--- src/rtl/dm_access_ctrl.sv ---
// MEM-stage load/store sequencer for a req/ack data memory, with wait timeout.
// Optional: define DM_ALIGN_CHECK_EN to trap misaligned halfword/word accesses.
module dm_access_ctrl #(
   parameter int unsigned WAIT_MAX = 16,
   parameter int unsigned CNT_W    = 8
) (
   input  logic        clk,
   input  logic        reset,
   input  logic        mem_valid,
   input  logic [5:0]  op,
   input  logic [31:0] addr,
   input  logic [31:0] wdata,
   output logic        stall,
   output logic [31:0] rdata_out,
   output logic        rdata_valid,
   output logic        bus_err,
   output logic        adel,
   output logic        ades,
   output logic        dm_req,
   output logic        dm_we,
   output logic [3:0]  dm_be,
   output logic [31:0] dm_addr,
   output logic [31:0] dm_wdata,
   input  logic        dm_ack,
   input  logic [31:0] dm_rdata
);

   localparam logic [5:0] OP_LB  = 6'b100000;
   localparam logic [5:0] OP_LH  = 6'b100001;
   localparam logic [5:0] OP_LW  = 6'b100011;
   localparam logic [5:0] OP_LBU = 6'b100100;
   localparam logic [5:0] OP_LHU = 6'b100101;
   localparam logic [5:0] OP_SB  = 6'b101000;
   localparam logic [5:0] OP_SH  = 6'b101001;
   localparam logic [5:0] OP_SW  = 6'b101011;

   typedef enum logic [1:0] {IDLE, REQ, DONE} state_t;

   state_t           state, state_nxt;
   logic [CNT_W-1:0] cnt;
   logic [2:0]       op_q;      // {unsigned, size[1:0]} of the latched access
   logic [1:0]       sel_q;
   logic             we_q;

   logic             mem_op, is_load, misaligned, timeout;
   logic [3:0]       be_nxt;
   logic [31:0]      wdata_nxt, rdata_ext;
   logic [7:0]       rd_byte;
   logic [15:0]      rd_half;

   assign mem_op  = mem_valid && (op inside {OP_LB, OP_LH, OP_LW, OP_LBU, OP_LHU,
                                             OP_SB, OP_SH, OP_SW});
   assign is_load = ~op[3];
   assign timeout = (cnt == CNT_W'(WAIT_MAX - 1));

`ifdef DM_ALIGN_CHECK_EN
   assign misaligned = ((op[1:0] == 2'b01) && addr[0]) ||
                       ((op[1:0] == 2'b11) && (addr[1:0] != 2'b00));
`else
   assign misaligned = 1'b0;
`endif

   // NOTE: every signal gets a default before the case so no latch is inferred.
   always_comb begin
      be_nxt    = 4'b1111;
      wdata_nxt = wdata;
      if (!is_load) begin
         case (op[1:0])
            2'b00: begin
               be_nxt    = 4'b0001 << addr[1:0];
               wdata_nxt = {4{wdata[7:0]}};
            end
            2'b01: begin
               be_nxt    = addr[1] ? 4'b1100 : 4'b0011;
               wdata_nxt = {2{wdata[15:0]}};
            end
            default: ;
         endcase
      end
   end

   always_comb begin
      rd_byte = dm_rdata[{sel_q, 3'b000} +: 8];
      rd_half = sel_q[1] ? dm_rdata[31:16] : dm_rdata[15:0];
      case (op_q[1:0])
         2'b00:   rdata_ext = op_q[2] ? {24'h0, rd_byte} : {{24{rd_byte[7]}}, rd_byte};
         2'b01:   rdata_ext = op_q[2] ? {16'h0, rd_half} : {{16{rd_half[15]}}, rd_half};
         default: rdata_ext = dm_rdata;
      endcase
   end

   // Stall is combinational so the pipeline freezes in the cycle the access is seen.
   always_comb begin
      state_nxt = state;
      stall     = 1'b0;
      dm_req    = 1'b0;
      case (state)
         IDLE: begin
            if (mem_op && !reset) begin
               stall     = 1'b1;
               state_nxt = misaligned ? DONE : REQ;
            end
         end
         REQ: begin
            stall  = 1'b1;
            dm_req = 1'b1;
            if (dm_ack || timeout) state_nxt = DONE;
         end
         DONE:    state_nxt = IDLE;
         default: state_nxt = IDLE;
      endcase
   end

   assign dm_we = we_q & dm_req;

   // NOTE: sequential state uses non-blocking assignments so all flops update together.
   always_ff @(posedge clk or posedge reset) begin
      if (reset) begin
         state       <= IDLE;
         cnt         <= '0;
         op_q        <= '0;
         sel_q       <= '0;
         we_q        <= 1'b0;
         dm_be       <= '0;
         dm_addr     <= '0;
         dm_wdata    <= '0;
         rdata_out   <= '0;
         rdata_valid <= 1'b0;
         bus_err     <= 1'b0;
         adel        <= 1'b0;
         ades        <= 1'b0;
      end else begin
         state       <= state_nxt;
         rdata_valid <= 1'b0;
         bus_err     <= 1'b0;
         adel        <= 1'b0;
         ades        <= 1'b0;
         case (state)
            IDLE: begin
               if (mem_op) begin
                  op_q     <= op[2:0];
                  sel_q    <= addr[1:0];
                  we_q     <= ~is_load;
                  dm_addr  <= {addr[31:2], 2'b00};
                  dm_be    <= be_nxt;
                  dm_wdata <= wdata_nxt;
                  cnt      <= '0;
                  adel     <= misaligned & is_load;
                  ades     <= misaligned & ~is_load;
               end
            end
            REQ: begin
               if (dm_ack) begin
                  if (!we_q) begin
                     rdata_out   <= rdata_ext;
                     rdata_valid <= 1'b1;
                  end
               end else if (timeout) begin
                  rdata_out <= '0;
                  bus_err   <= 1'b1;
               end else begin
                  cnt <= cnt + 1'b1;
               end
            end
            DONE:    cnt <= '0;
            default: ;
         endcase
      end
   end

endmodule

--- config.mk ---
export PLATFORM = asap7
export DESIGN_NAME = dm_access_ctrl
export DESIGN_NICKNAME = d
export VERILOG_FILES = /design/src/rtl/dm_access_ctrl.sv
export SDC_FILE = /design/constraint.sdc
export NUM_CORES = 1
export LEC_CHECK = 0
export BUFFER_PORTS_ARGS = -buffer_cell BUFx2_ASAP7_75t_R
export CAP_MARGIN = 20
export CELL_PAD_IN_SITES_DETAIL_PLACEMENT = 1
export CELL_PAD_IN_SITES_GLOBAL_PLACEMENT = 2
export CORE_MARGIN = 0.5
export CORE_UTILIZATION = 30
export CORNER = BC
export DETAILED_ROUTE_END_ITERATION = 10
export PLACE_DENSITY_LB_ADDON = 0.1
export SYNTH_ARGS = -nofsm -noshare
export SYNTH_HDL_FRONTEND = slang
export SYNTH_SLANG_ARGS = --single-unit
--- constraint.sdc ---
# times in ps, capacitances in fF
create_clock -name clk -period 510 [get_ports clk]
set_clock_uncertainty 15 [all_clocks]
set_input_delay 51 -clock clk [delete_from_list [all_inputs] [get_ports clk]]
set_output_delay 51 -clock clk [all_outputs]
set_load 2 [all_outputs]
Word level (Yosys, flattened, before mapping):

Cells that the tools add are included.

* register bits after elaboration: 116
* latch bits: 0
* memory bits (writable): 0
* ROM bits: 0
* bits of input ports: 106
* output and inout port bits: 107
* logic and storage cells: 76
* memories kept: 0

* add/sub/neg operators: 1
* multiply operators: 0
* divide/modulo/power cells: 0
* order comparisons: 0
* eq/ne operators: 19
* shift operators: 2
* muxes and demuxes: 28
* bitwise gates (word level): 1
* reductions and logical operators: 14

Operators by type and width (number)
* $mux 32: 6
* $pmux 32 s2: 2
* $eq 6x6->1 const B: 8
* $shiftx 32x6->8: 1
* $mux 8: 3
* $pmux 8 s3: 1
* $mux 16: 1
* $ne 2x2->1 const B: 6
* $add 8x1->8 const B: 1
* $eq 8x4->1 const B: 1
* $mux 1: 8
* $mux 4: 2
* $pmux 4 s2: 1
* $reduce_bool 8->1: 1
* $eq 2x1->1 const B: 3
* $logic_not 2->1: 3
* $mux 2: 2
* $pmux 2 s2: 1
* $reduce_and 2->1: 2
* $reduce_and 4->1: 1
* $shl 1x2->4 const A: 1
* $reduce_and 3->1: 1
* $reduce_bool 3->1: 1
* $eq 2x2->1 const B: 1
* other kinds (6): 7

Longest topological paths before layout:

Gate-level depths: netlist of run 1.

* word-level depth: 6
* gate-level depth with buffers: 7
* depth with buffers taken out: 6

Worst setup path after synthesis of run 1:

No wires, ideal clock.

* path type: input -> output
* from: input reset
* to: output stall
* data arrival time: 377.4 ps
* required time: 444.0 ps
* path slack: 66.6 ps
* stages: 3
* path buffers: 0
* cells stage by stage: INVx1 > AND3x1 > OA21x2

* word-level cells in the longest chain between the ends: 4

RTL lines
* start, declared: line 8 `input logic reset,`
* $logic_not 1->1 (no source line)
* $logic_and 1x1->1: line 99 `if (mem_op && !reset) begin`
* $mux 1: line 99
* $pmux 1 s2: line 97 `case (state)`
* end, declared: line 13 `output logic stall,`

No other way between the ends.

Final worst setup path of run 1:

* from: register state[1]
* to: register dm_wdata[11]

* word-level cells in the longest chain between the ends: 2

RTL lines
* start, declared: line 39 `state_t state, state_nxt;`
* start signal, assigned: line 133 `state <= state_nxt;`
* $logic_not 2->1: line 138 `case (state)`
* $reduce_and 2->1 (no source line)
* end signal, assigned: line 146 `dm_wdata <= wdata_nxt;`
* end, declared: line 23 `output logic [31:0] dm_wdata,`

No other way between the ends.
A chain may end at the register's enable or synchronous reset.

==> results of run 1 <==
## what timing repair did
action,in CTS,in global routing
hold buffers,49,10
gates resized for setup,0,0
endpoints found under the hold margin,84,10
## power by group through the flow
stage / sequential, mW / combinational (mW) / clock [mW]
4_1_cts: 0.420 / 0.421 / 0.412
3_5_place_dp: 0.426 / 0.411 / 0
2_1_floorplan: 0.421 / 0.285 / 0
5_1_grt: 0.423 / 0.441 / 0.424
6_report: 0.419 / 0.419 / 0.405
3_3_place_gp: 0.425 / 0.409 / 0
## sequential cells by signal, indices dropped and copies added (netlist names), 2 cells and up
register,count
rdata_out,32
cnt,8
state,2
sel_q,2
op_q,3
dm_wdata,32
dm_addr,30
dm_be,4
## cell families after synthesis
family,share of synthesized area
flip-flops,0.488
AO/OA/AOI/OAI,0.264
other,0.000970
AND/OR/NAND/NOR,0.147
buffers and inverters,0.101
## worst register-to-register path: stages (launching register included)
cell and delay, ps:
DFFASRHQNx1_ASAP7_75t_R 60, AND2x2_ASAP7_75t_R 29, AND3x2_ASAP7_75t_R 75, OA211x2_ASAP7_75t_R 91
AO21x1_ASAP7_75t_R 17
## layout by cell type (no fill, tap or decap), types with 2 or more instances in the layout
cell                     instances
OA21x2_ASAP7_75t_R              59
BUFx12_ASAP7_75t_R               2
AOI22x1_ASAP7_75t_R              4
AO211x2_ASAP7_75t_R              2
AO221x1_ASAP7_75t_R              3
OR3x4_ASAP7_75t_R                2
AND2x2_ASAP7_75t_R              40
OR2x2_ASAP7_75t_R               48
BUFx2_ASAP7_75t_R              267
NOR2x1_ASAP7_75t_R               3
AND3x2_ASAP7_75t_R               2
AOI211x1_ASAP7_75t_R             4
BUFx10_ASAP7_75t_R              16
INVx1_ASAP7_75t_R              121
NAND2x1_ASAP7_75t_R             13
AOI21x1_ASAP7_75t_R              3
AO32x1_ASAP7_75t_R               4
INVx5_ASAP7_75t_R                6
TIELOx1_ASAP7_75t_R              4
OA211x2_ASAP7_75t_R             18
INVx4_ASAP7_75t_R                5
DFFASRHQNx1_ASAP7_75t_R        116
AND3x1_ASAP7_75t_R              20
AO21x1_ASAP7_75t_R              57
TIEHIx1_ASAP7_75t_R            116
INVx2_ASAP7_75t_R                2
OR3x1_ASAP7_75t_R               12
INVx3_ASAP7_75t_R                2
AO22x1_ASAP7_75t_R              43
AO221x2_ASAP7_75t_R             12
## worst paths after layout
path | slack [ps] | to | from | depth (start not counted)
max in group asynchronous | 363 | dm_wdata[11] | reset | 5
worst min register to register | 25 | dm_be[0] | dm_be[0] | 1
min in group asynchronous | 11 | dm_addr[12] | reset | 4
worst min-delay path | 4 | dm_wdata[2] | wdata[2] | 3
worst max register to register | 218 | dm_wdata[11] | state[1] | 4
worst max-delay path | 218 | dm_wdata[11] | state[1] | 4
## layer usage
layer / vias up / global-route usage
M1: 2739 / -
M2: 4059 / 0.197
M3: 408 / 0.179
M4: 132 / 0.0376
M5: 4 / 0.0286
M6: 0 / 0
M7: - / 0
## final cells by class
cell class                      count  area share
Tap cell                          128      0.0310
Tie cell                          120      0.0436
Clock inverter                     12     0.00933
Sequential cell                   116       0.365
Multi-Input combinational cell    357       0.309
Timing Repair Buffer              268       0.163
Inverter                          124      0.0456
Clock buffer                       20      0.0333
==> impl_results.md, run 1 <==
* Number of routed nets with antenna violations at 0
* Pin count of the biggest net entering global routing at 77
* Worst hold slack across all endpoints at 3.81 ps
* Starting DRC count in detailed routing at 124
* Slowest stage delay, CP at 75 ps
* Most common flop cell mapped by yosys: DFFASRHQNx1_ASAP7_75t_R
* Final wirelength at 2470 um
* Vias in the first global route at 7341
* Pwr dens at 10300 nW/um^2
* Fraction of the yosys area taken by sequential cells at 0.488
* Initial standard-cell utilization of the core at 0.302
* Routed wire length on M4 at 195 um
* Amount of wire on M3 after detailed routing at 1210 um
* Final setup fails at 0
* Static leakage power at 59.8 nW
* Routed length on M2 at 976 um
* Portion of total power attributed to combinational logic at 0.337
* Result of the run: finished clean
* Power share of the clock group at 0.326
* Critical path startpoint category: flip-flop
* Buf+Inv Stages, Crit Path at 0
* Post-Place Setup Slack at 180 ps
* Dpl cell area at 111 um^2
* Number of input and output port buffers inserted at 208
* Wire length of the first global-routing pass at 3800 um
* Switching Share at 0.332
* Die area at 336 um^2
* Clock sink count at 116
* Top area cells in the synthesized netlist: DFFASRHQNx1_ASAP7_75t_R, OA21x2_ASAP7_75t_R, AO22x1_ASAP7_75t_R
* Least setup slack across all paths after layout at 218 ps
* List of most frequent post-synthesis cells: INVx1_ASAP7_75t_R, DFFASRHQNx1_ASAP7_75t_R, OA21x2_ASAP7_75t_R, AO21x1_ASAP7_75t_R, OR2x2_ASAP7_75t_R
* H-tree level count at 4
* Final RePlAce weighted congestion at between 0.5 and 0.6
* Max-slew violation count at 0
* Most area-hungry cell type in the Yosys netlist: DFFASRHQNx1_ASAP7_75t_R
* RSZ-0062 raised after global routing: false
* Standard-cell row count at 64
* Number of ports placed on the die boundary at 213
* Antenna diode instance count at 0
* Internal Pwr Total at 830 uW
* Cells traversed along the worst timing path: AND2x2 > AND3x2 > OA211x2 > AO21x1
* # Max-Cap Violations at 0
* Worst Path Max Fanout at 74
* Average wire per standard cell at 2.16 um
* Leftover overflow at the end of global routing at 0
* Post-Place Cells at 1054
* Switching pwr at 413 uW
* Peak VDD IR at 2760 uV
* Area of the multi-input gates at 37.2 um^2
* CP Data Arrival Time at around 330 ps
* Worst slew margin relative to its limit at 0.309
* Slowest cell on crit path: AND3x2_ASAP7_75t_R
* Vertical die dimension at 18.3 um
* Placeable core area at 299 um^2
* Total area of sequential cells at about 44 um^2
* Post-synthesis to final-layout area growth at 33.5%
* Measured slew at the worst slew-check pin at 221 ps
* Non-Filler Cell Area, Final at 120 um^2
* Most common cell in the synthesized netlist: INVx1_ASAP7_75t_R
* Distinct cells, synth at 36
* Register bit total from synthesis at about 120
* Via density per instance at 6.41
* Number of hold violations in the final report at 0
* Worst min path class: input pin to flip-flop
* Overall via count from detail_route at 7342
* Clock latency reported for the late side of the worst-skew pair at 62 ps
* Clock Root Buffer: BUFx4_ASAP7_75t_R
* Post-synthesis instance total at ~640
* DRC violations left at 0
* Setup Buffers After CTS at 0
* Buffers from clock root to sink, at most at 2
* Area share of the leading cell type in the synthesized netlist at 0.488
* Final period utilization at 0.573
* Clock slew at the register clock pins of the worst setup and hold paths at between 10 and 15 ps
* Horiz. Die Dim at about 18 um
* Mean post-synth cell area at 0.141 um^2
* All-layer global routing usage at 0.0900
* Number of nets at the end of the flow at 1110
* CTS tree: done
* Register share of total power at 0.337
* Half-perimeter wire length after detailed placement at 1770 um
* Async S/R FF share, synth at 1.00
* Maximum clock rate at 3420 MHz
* Min cycle time layout at 292 ps
* TritonCTS Buffers at 17
* CP delay by family, top: simple AND/OR/NAND/NOR gates
* Detailed Routing Iterations Pass 1 at 4
* Required time reported for the critical path endpoint at approximately 550 ps
* Fill cell total of the finished layout at 1921
* Netlist Area Pre-Place at 90.2 um^2
* Finished Core Util at 0.403
* Worst setup EP type: flip-flop
* Sum of internal, switching and leakage power at around 1.2 mW
* Share of cells above drive strength 1 at 0.481
* Post-Layout Cell Count at 1145
* Final total negative setup slack at 0 ps
* Number of warning messages in the yosys log at 1
* Worst Path Class, Setup: flip-flop to flip-flop
(Power assumes the default switching activity.)
==> run 2: changes to the inputs <==
==> constraint.sdc (replaced) <==
# times in ps, capacitances in fF
create_clock -name clk -period 310 [get_ports clk]
set_clock_uncertainty 15 [all_clocks]
set_input_delay 31 -clock clk [delete_from_list [all_inputs] [get_ports clk]]
set_output_delay 31 -clock clk [all_outputs]
set_load 2 [all_outputs]
==> run 2 against run 1 <==
Against the previous run: clock power is 64% higher; critical path depth is 1 higher; fmax increased by 14%; cell count grew 14%; register-to-register slack got worse by 160 ps; via count increased by 9.1%; utilization increased by 3.9 points; global-route usage increased by 0.52 points; first-iteration DRC count increased by 18%; sequential cell count did not move; sequential share of layout area decreased by 3.2 points.
==> impl_results.md, run 2 (same netlist as run 1, synthesis figures left out) <==
* Result of the run: finished clean (unchanged)
* Worst Path Class, Setup: flip-flop to flip-flop (unchanged)
* Worst hold slack across all endpoints at 2.95 ps (was 3.81 ps)
* Vias in the first global route at 8041 (was 7341)
* Worst min path class: input pin to flip-flop (unchanged)
* Post-Place Cells at 1063 (was 1054)
* Clock sink count at 116 (unchanged)
* Starting DRC count in detailed routing at 146 (was 124)
* Leftover overflow at the end of global routing at 0 (unchanged)
* Worst Setup SP: cnt[0] (was state[1])
* Measured slew at the worst slew-check pin at 146 ps (was 221 ps)
* CTS tree: done (unchanged)
* RSZ-0062 raised after global routing: false (unchanged)
* Worst Path Max Fanout at 27 (was 74)
* Final RePlAce weighted congestion at 0.544 (was 0.539)
* Pwr dens at 15900 nW/um^2 (was 10300 nW/um^2)
* Max-slew violation count at 0 (unchanged)
* Commonest cells after routing, fill and taps aside: BUFx2_ASAP7_75t_R, INVx1_ASAP7_75t_R, DFFASRHQNx1_ASAP7_75t_R, TIEHIx1_ASAP7_75t_R, OA21x2_ASAP7_75t_R (unchanged)
* Pin count of the biggest net entering global routing at 63 (was 77)
* Wire length of the first global-routing pass at 4070 um (was 3800 um)
* TritonCTS Buffers at 17 (unchanged)
* Number of nets at the end of the flow at 1267 (was 1110)
* CP Data Arrival Time at 296 ps (was 333 ps)
* Static leakage power at 67.6 nW (was 59.8 nW)
* Standard-cell row count at 64 (unchanged)
* Number of routed nets with antenna violations at 0 (unchanged)
* Final period utilization at 0.827 (was 0.573)
* Clock latency reported for the late side of the worst-skew pair at 62 ps (about the same)
* Initial standard-cell utilization of the core at 0.302 (unchanged)
* Buffers from clock root to sink, at most at 2 (unchanged)
* Half-perimeter wire length after detailed placement at 1830 um (was 1770 um)
* All-layer global routing usage at 0.0952 (was 0.0900)
* Worst R2R Setup Slack at 54 ps (was 218 ps)
* Number of hold violations in the final report at 0 (unchanged)
* RR Startpoint: cnt[0] (was state[1])
* Detailed Routing Iterations Pass 1 at 4 (unchanged)
* Largest regs: dm_wdata (32), rdata_out (32), dm_addr (30) (unchanged)
* Peak VDD IR at 4330 uV (was 2760 uV)
* Post-cts sizing count at 0 (unchanged)
* Maximum clock rate at 3900 MHz (was 3420 MHz)
* Final total negative setup slack at 0 ps (unchanged)
* Worst slew margin relative to its limit at 0.544 (was 0.309)
* Die area at 336 um^2 (unchanged)
* Final setup fails at 0 (unchanged)
* Average wire per standard cell at 2.01 um (was 2.16 um)
* H-tree level count at 4 (unchanged)
* Antenna diode instance count at 0 (unchanged)
* Clock Root Buffer: BUFx4_ASAP7_75t_R (unchanged)
* Required time reported for the critical path endpoint at 350 ps (was 551 ps)
* Post-Layout Cell Count at 1300 (was 1145)
* Horiz. Die Dim at 18.3 um (unchanged)
* Final wirelength at 2610 um (was 2470 um)
* Share of cells above drive strength 1 at 0.549 (was 0.481)
* Number of input and output port buffers inserted at 208 (unchanged)
* Most common cell after layout, fill and taps aside: BUFx2_ASAP7_75t_R (unchanged)
* # hold bufs at CTS at 202 (was 49)
* Vertical die dimension at 18.3 um (unchanged)
* Clock slew at the register clock pins of the worst setup and hold paths at 11 ps (was 12 ps)
* Critical path startpoint category: flip-flop (unchanged)
* Min cycle time layout at 256 ps (was 292 ps)
* Via density per instance at 6.16 (was 6.41)
* # Max-Cap Violations at 0 (unchanged)
* Post-synthesis to final-layout area growth at 46.3% (was 33.5%)
* DRC violations left at 0 (unchanged)
* Setup Buffers After CTS at 0 (unchanged)
* Worst Min Path Start: addr[13] (was wdata[2])
* Placeable core area at 299 um^2 (unchanged)
* Number of ports placed on the die boundary at 213 (unchanged)
* Overall via count from detail_route at 8010 (was 7342)
* Worst setup EP type: flip-flop (unchanged)
## run 2: cell types whose count changed in the layout (fill, tap and decap cells not counted)
cell,delta
INVx3_ASAP7_75t_R,+2
BUFx3_ASAP7_75t_R,+8
BUFx12_ASAP7_75t_R,+1
INVx4_ASAP7_75t_R,-4
BUFx2_ASAP7_75t_R,+150
BUFx8_ASAP7_75t_R,+1
BUFx6f_ASAP7_75t_R,+1
INVx5_ASAP7_75t_R,-4
## run 2: stage by stage
step                      cell area (um^2)   util  worst slack [ps]  power, mW
after floorplan                       95.3      -              47.0       1.16
after global placement                 112  0.374              65.4       1.37
after detailed placement               112  0.374              62.1       1.38
after CTS                              132  0.441              58.7       2.11
after global routing                   132  0.442              49.4       2.17
final                                  132  0.442              53.7       2.09
## run 2: final timing paths
check,endpoint,depth (start not counted)
max in group asynchronous,rdata_out[25],5
setup reg to reg,rdata_out[15],5
hold / removal,dm_addr[13],5
setup / recovery,rdata_out[15],5
min in group asynchronous,dm_addr[10],5
hold reg to reg,dm_be[0],1
## run 2: worst max-delay path: stages, from the launching register on
cell                     delay, ps
DFFASRHQNx1_ASAP7_75t_R         54
OR4x2_ASAP7_75t_R               43
OR4x1_ASAP7_75t_R               28
AO21x1_ASAP7_75t_R              34
BUFx3_ASAP7_75t_R               33
AO221x2_ASAP7_75t_R             31
## run 2: cell type report
cell class	instances	area [um^2]
Clock buffer	24	4.56
Clock inverter	6	0.510
Fill cell	2077	167
Inverter	124	5.48
Multi-Input combinational cell	357	37.2
Sequential cell	116	44.0
Tap cell	128	3.73
Tie cell	120	5.25
Timing Repair Buffer	425	31.2
## run 2: where the power goes
part | internal, mW | switching, mW
sequential | 0.638 | 0.0517
combinational | 0.376 | 0.363
clock | 0.417 | 0.249
## run 2: routing by layer
layer	wire, um	global-route usage	share of wire	up-vias
M7	0	0	0	-
M6	0	0	0	0
M2	1030	0.212	0.40	4423
M5	82	0.0252	0.031	0
M1	-	-	-	3051
M3	1310	0.196	0.50	416
M4	190	0.0316	0.073	120
==> run 3: changes to the inputs <==
==> constraint.sdc (replaced) <==
# times in ps, capacitances in fF
create_clock -name clk -period 225 [get_ports clk]
set_clock_uncertainty 15 [all_clocks]
set_input_delay 22.5 -clock clk [delete_from_list [all_inputs] [get_ports clk]]
set_output_delay 22.5 -clock clk [all_outputs]
set_load 2 [all_outputs]
==> run 3 against run 2 <==
Against the previous run: clock power is 37% higher; cell count rose by 7.4%; first-iteration DRC count decreased by 18%; total power increased by 40%; setup slack lost 49 ps; cell area is 5.7% higher; sequential share of layout area is 1.8 points lower.
==> impl_results.md, run 3 (same netlist as run 1, synthesis figures left out) <==
* Least setup slack across all paths after layout at 5.11 ps (was 53.7 ps)
* Commonest cells after routing, fill and taps aside: BUFx2_ASAP7_75t_R, INVx1_ASAP7_75t_R, DFFASRHQNx1_ASAP7_75t_R, TIEHIx1_ASAP7_75t_R, OA21x2_ASAP7_75t_R (unchanged)
* CTS tree: done (unchanged)
* Leftover overflow at the end of global routing at 0 (unchanged)
* Internal Pwr Total at 1.98 mW (was 1.43 mW)
* Overall via count from detail_route at 8480 (was 8010)
* Pwr dens at 21000 nW/um^2 (was 15900 nW/um^2)
* Number of routed nets with antenna violations at 0 (unchanged)
* Clock Root Buffer: BUFx4_ASAP7_75t_R (unchanged)
* Final period utilization at 0.977 (was 0.827)
* Die area at 336 um^2 (unchanged)
* Required time reported for the critical path endpoint at 257 ps (was 350 ps)
* Final RePlAce weighted congestion at 0.531 (was 0.544)
* Area of the multi-input gates at 37.4 um^2 (was 37.2 um^2)
* Critical path startpoint category: flip-flop (unchanged)
* Initial standard-cell utilization of the core at 0.302 (unchanged)
* DRC violations left at 0 (unchanged)
* Finished Core Util at 0.467 (was 0.442)
* Slowest cell on crit path: DFFASRHQNx1_ASAP7_75t_R (unchanged)
* Power share of the clock group at 0.313 (was 0.318)
* Worst slew margin relative to its limit at 0.502 (was 0.544)
* Buffers from clock root to sink, at most at 2 (unchanged)
* Worst hold slack across all endpoints at 1.55 ps (was 2.95 ps)
* Min cycle time layout at 220 ps (was 256 ps)
* Portion of total power attributed to combinational logic at 0.366 (was 0.353)
* Most prevalent standard cell on the critical path: AO22x1_ASAP7_75t_R
* Worst Path Max Fanout at 16 (was 27)
* Worst setup EP type: flip-flop (unchanged)
* Slowest stage delay, CP at 56 ps (was 54 ps)
* Starting DRC count in detailed routing at 120 (was 146)
* Cells traversed along the worst timing path: INVx2 > AO211x2 > AO32x1 > AO22x1 > AO22x1 (was OR4x2 > OR4x1 > AO21x1 > BUFx3 > AO221x2)
* Clock latency reported for the late side of the worst-skew pair at 62 ps (about the same)
* CP delay by family, top: compound AO/OA/AOI/OAI gates (was simple AND/OR/NAND/NOR gates)
* Result of the run: finished clean (unchanged)
* Horiz. Die Dim at 18.3 um (unchanged)
* Standard-cell row count at 64 (unchanged)
* Worst min path class: input pin to flip-flop (unchanged)
* Switching Share at 0.324 (was 0.317)
* Clock sink count at 116 (unchanged)
* Fill cell total of the finished layout at 2157 (was 2077)
* # Max-Cap Violations at 0 (unchanged)
* Average wire per standard cell at 1.98 um (was 2.01 um)
* Most common cell after layout, fill and taps aside: BUFx2_ASAP7_75t_R (unchanged)
* RSZ-0062 raised after global routing: false (unchanged)
* Via density per instance at 6.07 (was 6.16)
* Share of cells above drive strength 1 at 0.583 (was 0.549)
* Post-synthesis to final-layout area growth at 54.7% (was 46.3%)
* Measured slew at the worst slew-check pin at 159 ps (was 146 ps)
* H-tree level count at 4 (unchanged)
* Largest regs: dm_wdata (32), rdata_out (32), dm_addr (30) (unchanged)
* Final total negative setup slack at 0 ps (unchanged)
* Max-slew violation count at 0 (unchanged)
* Pin count of the biggest net entering global routing at 65 (was 63)
* Clock slew at the register clock pins of the worst setup and hold paths at 11 ps (about the same)
* Vertical die dimension at 18.3 um (unchanged)
* Vias in the first global route at 8354 (was 8041)
* Static leakage power at 75.6 nW (was 67.6 nW)
* Number of hold violations in the final report at 0 (unchanged)
* Detailed Routing Iterations Pass 1 at 4 (unchanged)
* Antenna diode instance count at 0 (unchanged)
* Buf+Inv Stages, Crit Path at 1 (unchanged)
* Final setup fails at 0 (unchanged)
* CP Data Arrival Time at 252 ps (was 296 ps)
* Number of input and output port buffers inserted at 208 (unchanged)
* TritonCTS Buffers at 17 (unchanged)
* Wire length of the first global-routing pass at 4180 um (was 4070 um)
* All-layer global routing usage at 0.0974 (was 0.0952)
* Worst Path Class, Setup: flip-flop to flip-flop (unchanged)
* Number of ports placed on the die boundary at 213 (unchanged)
* Peak VDD IR at 7830 uV (was 4330 uV)
* Half-perimeter wire length after detailed placement at 1840 um (was 1830 um)
* Number of nets at the end of the flow at 1361 (was 1267)
* Switching pwr at 949 uW (was 663 uW)
* Register share of total power at 0.321 (was 0.329)
* Final wirelength at 2770 um (was 2610 um)
* Maximum clock rate at 4550 MHz (was 3900 MHz)
* Placeable core area at 299 um^2 (unchanged)
* Total area of sequential cells at 44.0 um^2 (unchanged)
* Post-Place Setup Slack at 0.201 ps (was 62.1 ps)
## run 3: worst reg2reg max path, stage delays in order, from the launching register on
cell and delay (ps):
DFFASRHQNx1_ASAP7_75t_R 56, INVx2_ASAP7_75t_R 16, AO211x2_ASAP7_75t_R 25, AO32x1_ASAP7_75t_R 45, AO22x1_ASAP7_75t_R 31, AO22x1_ASAP7_75t_R 17
## run 3: repair_timing
| action | 4_1_cts | 5_1_grt |
|---|---|---|
| setup endpoints to repair | 6 | 8 |
| endpoints found under the hold margin | 160 | 41 |
| resized for setup | 0 | 1 |
| hold buffers | 224 | 55 |
| setup buffers | 1 | 4 |
| pin swaps | 0 | 2 |
| cloned | 0 | 1 |
## run 3: power by group through the flow
stage               clock, mW  combinational, mW  sequential (mW)
floorplan                   0              0.645            0.951
global placement            0              0.959            0.954
detailed placement          0              0.962            0.956
CTS                     0.927               1.05            0.942
global route            0.953               1.12            0.949
finish                  0.915               1.07            0.941
## run 3: final cells by class
| class | instances | share of cell area |
|---|---|---|
| clock inverters | 10 | 0.00617 |
| clock buffers | 22 | 0.0305 |
| flip-flops and latches | 116 | 0.315 |
| tie cells | 120 | 0.0376 |
| well taps | 128 | 0.0268 |
| multi-input cells | 358 | 0.268 |
| inverters | 124 | 0.0393 |
| repair buffers | 518 | 0.276 |
## run 3: worst paths after layout
check | start | endpoint | slack, ps | cells past startpoint
max | sel_q[1] | rdata_out[19] | 5 | 5
min | dm_ack | bus_err | 2 | 6
max reg2reg | sel_q[1] | rdata_out[19] | 5 | 5
min reg2reg | dm_be[0] | dm_be[0] | 26 | 1
max in group asynchronous | reset | dm_wdata[16] | 135 | 5
min in group asynchronous | reset | rdata_out[7] | 14 | 5
## run 3: per-layer routing
layer,GRT usage,wire length [um],vias up
M6,0,0,0
M7,0,0,-
M5,0.0260,81,0
M1,-,-,3243
M4,0.0315,196,118
M2,0.214,1080,4657
M3,0.203,1410,462
## run 3: per-stage QoR
step	instances	area, um^2	total power, mW
after floorplan	759	95.4	1.60
after global placement	1079	113	1.91
after detailed placement	1079	113	1.92
after CTS	1336	135	2.92
after global routing	1396	139	3.02
final	1396	139	2.93
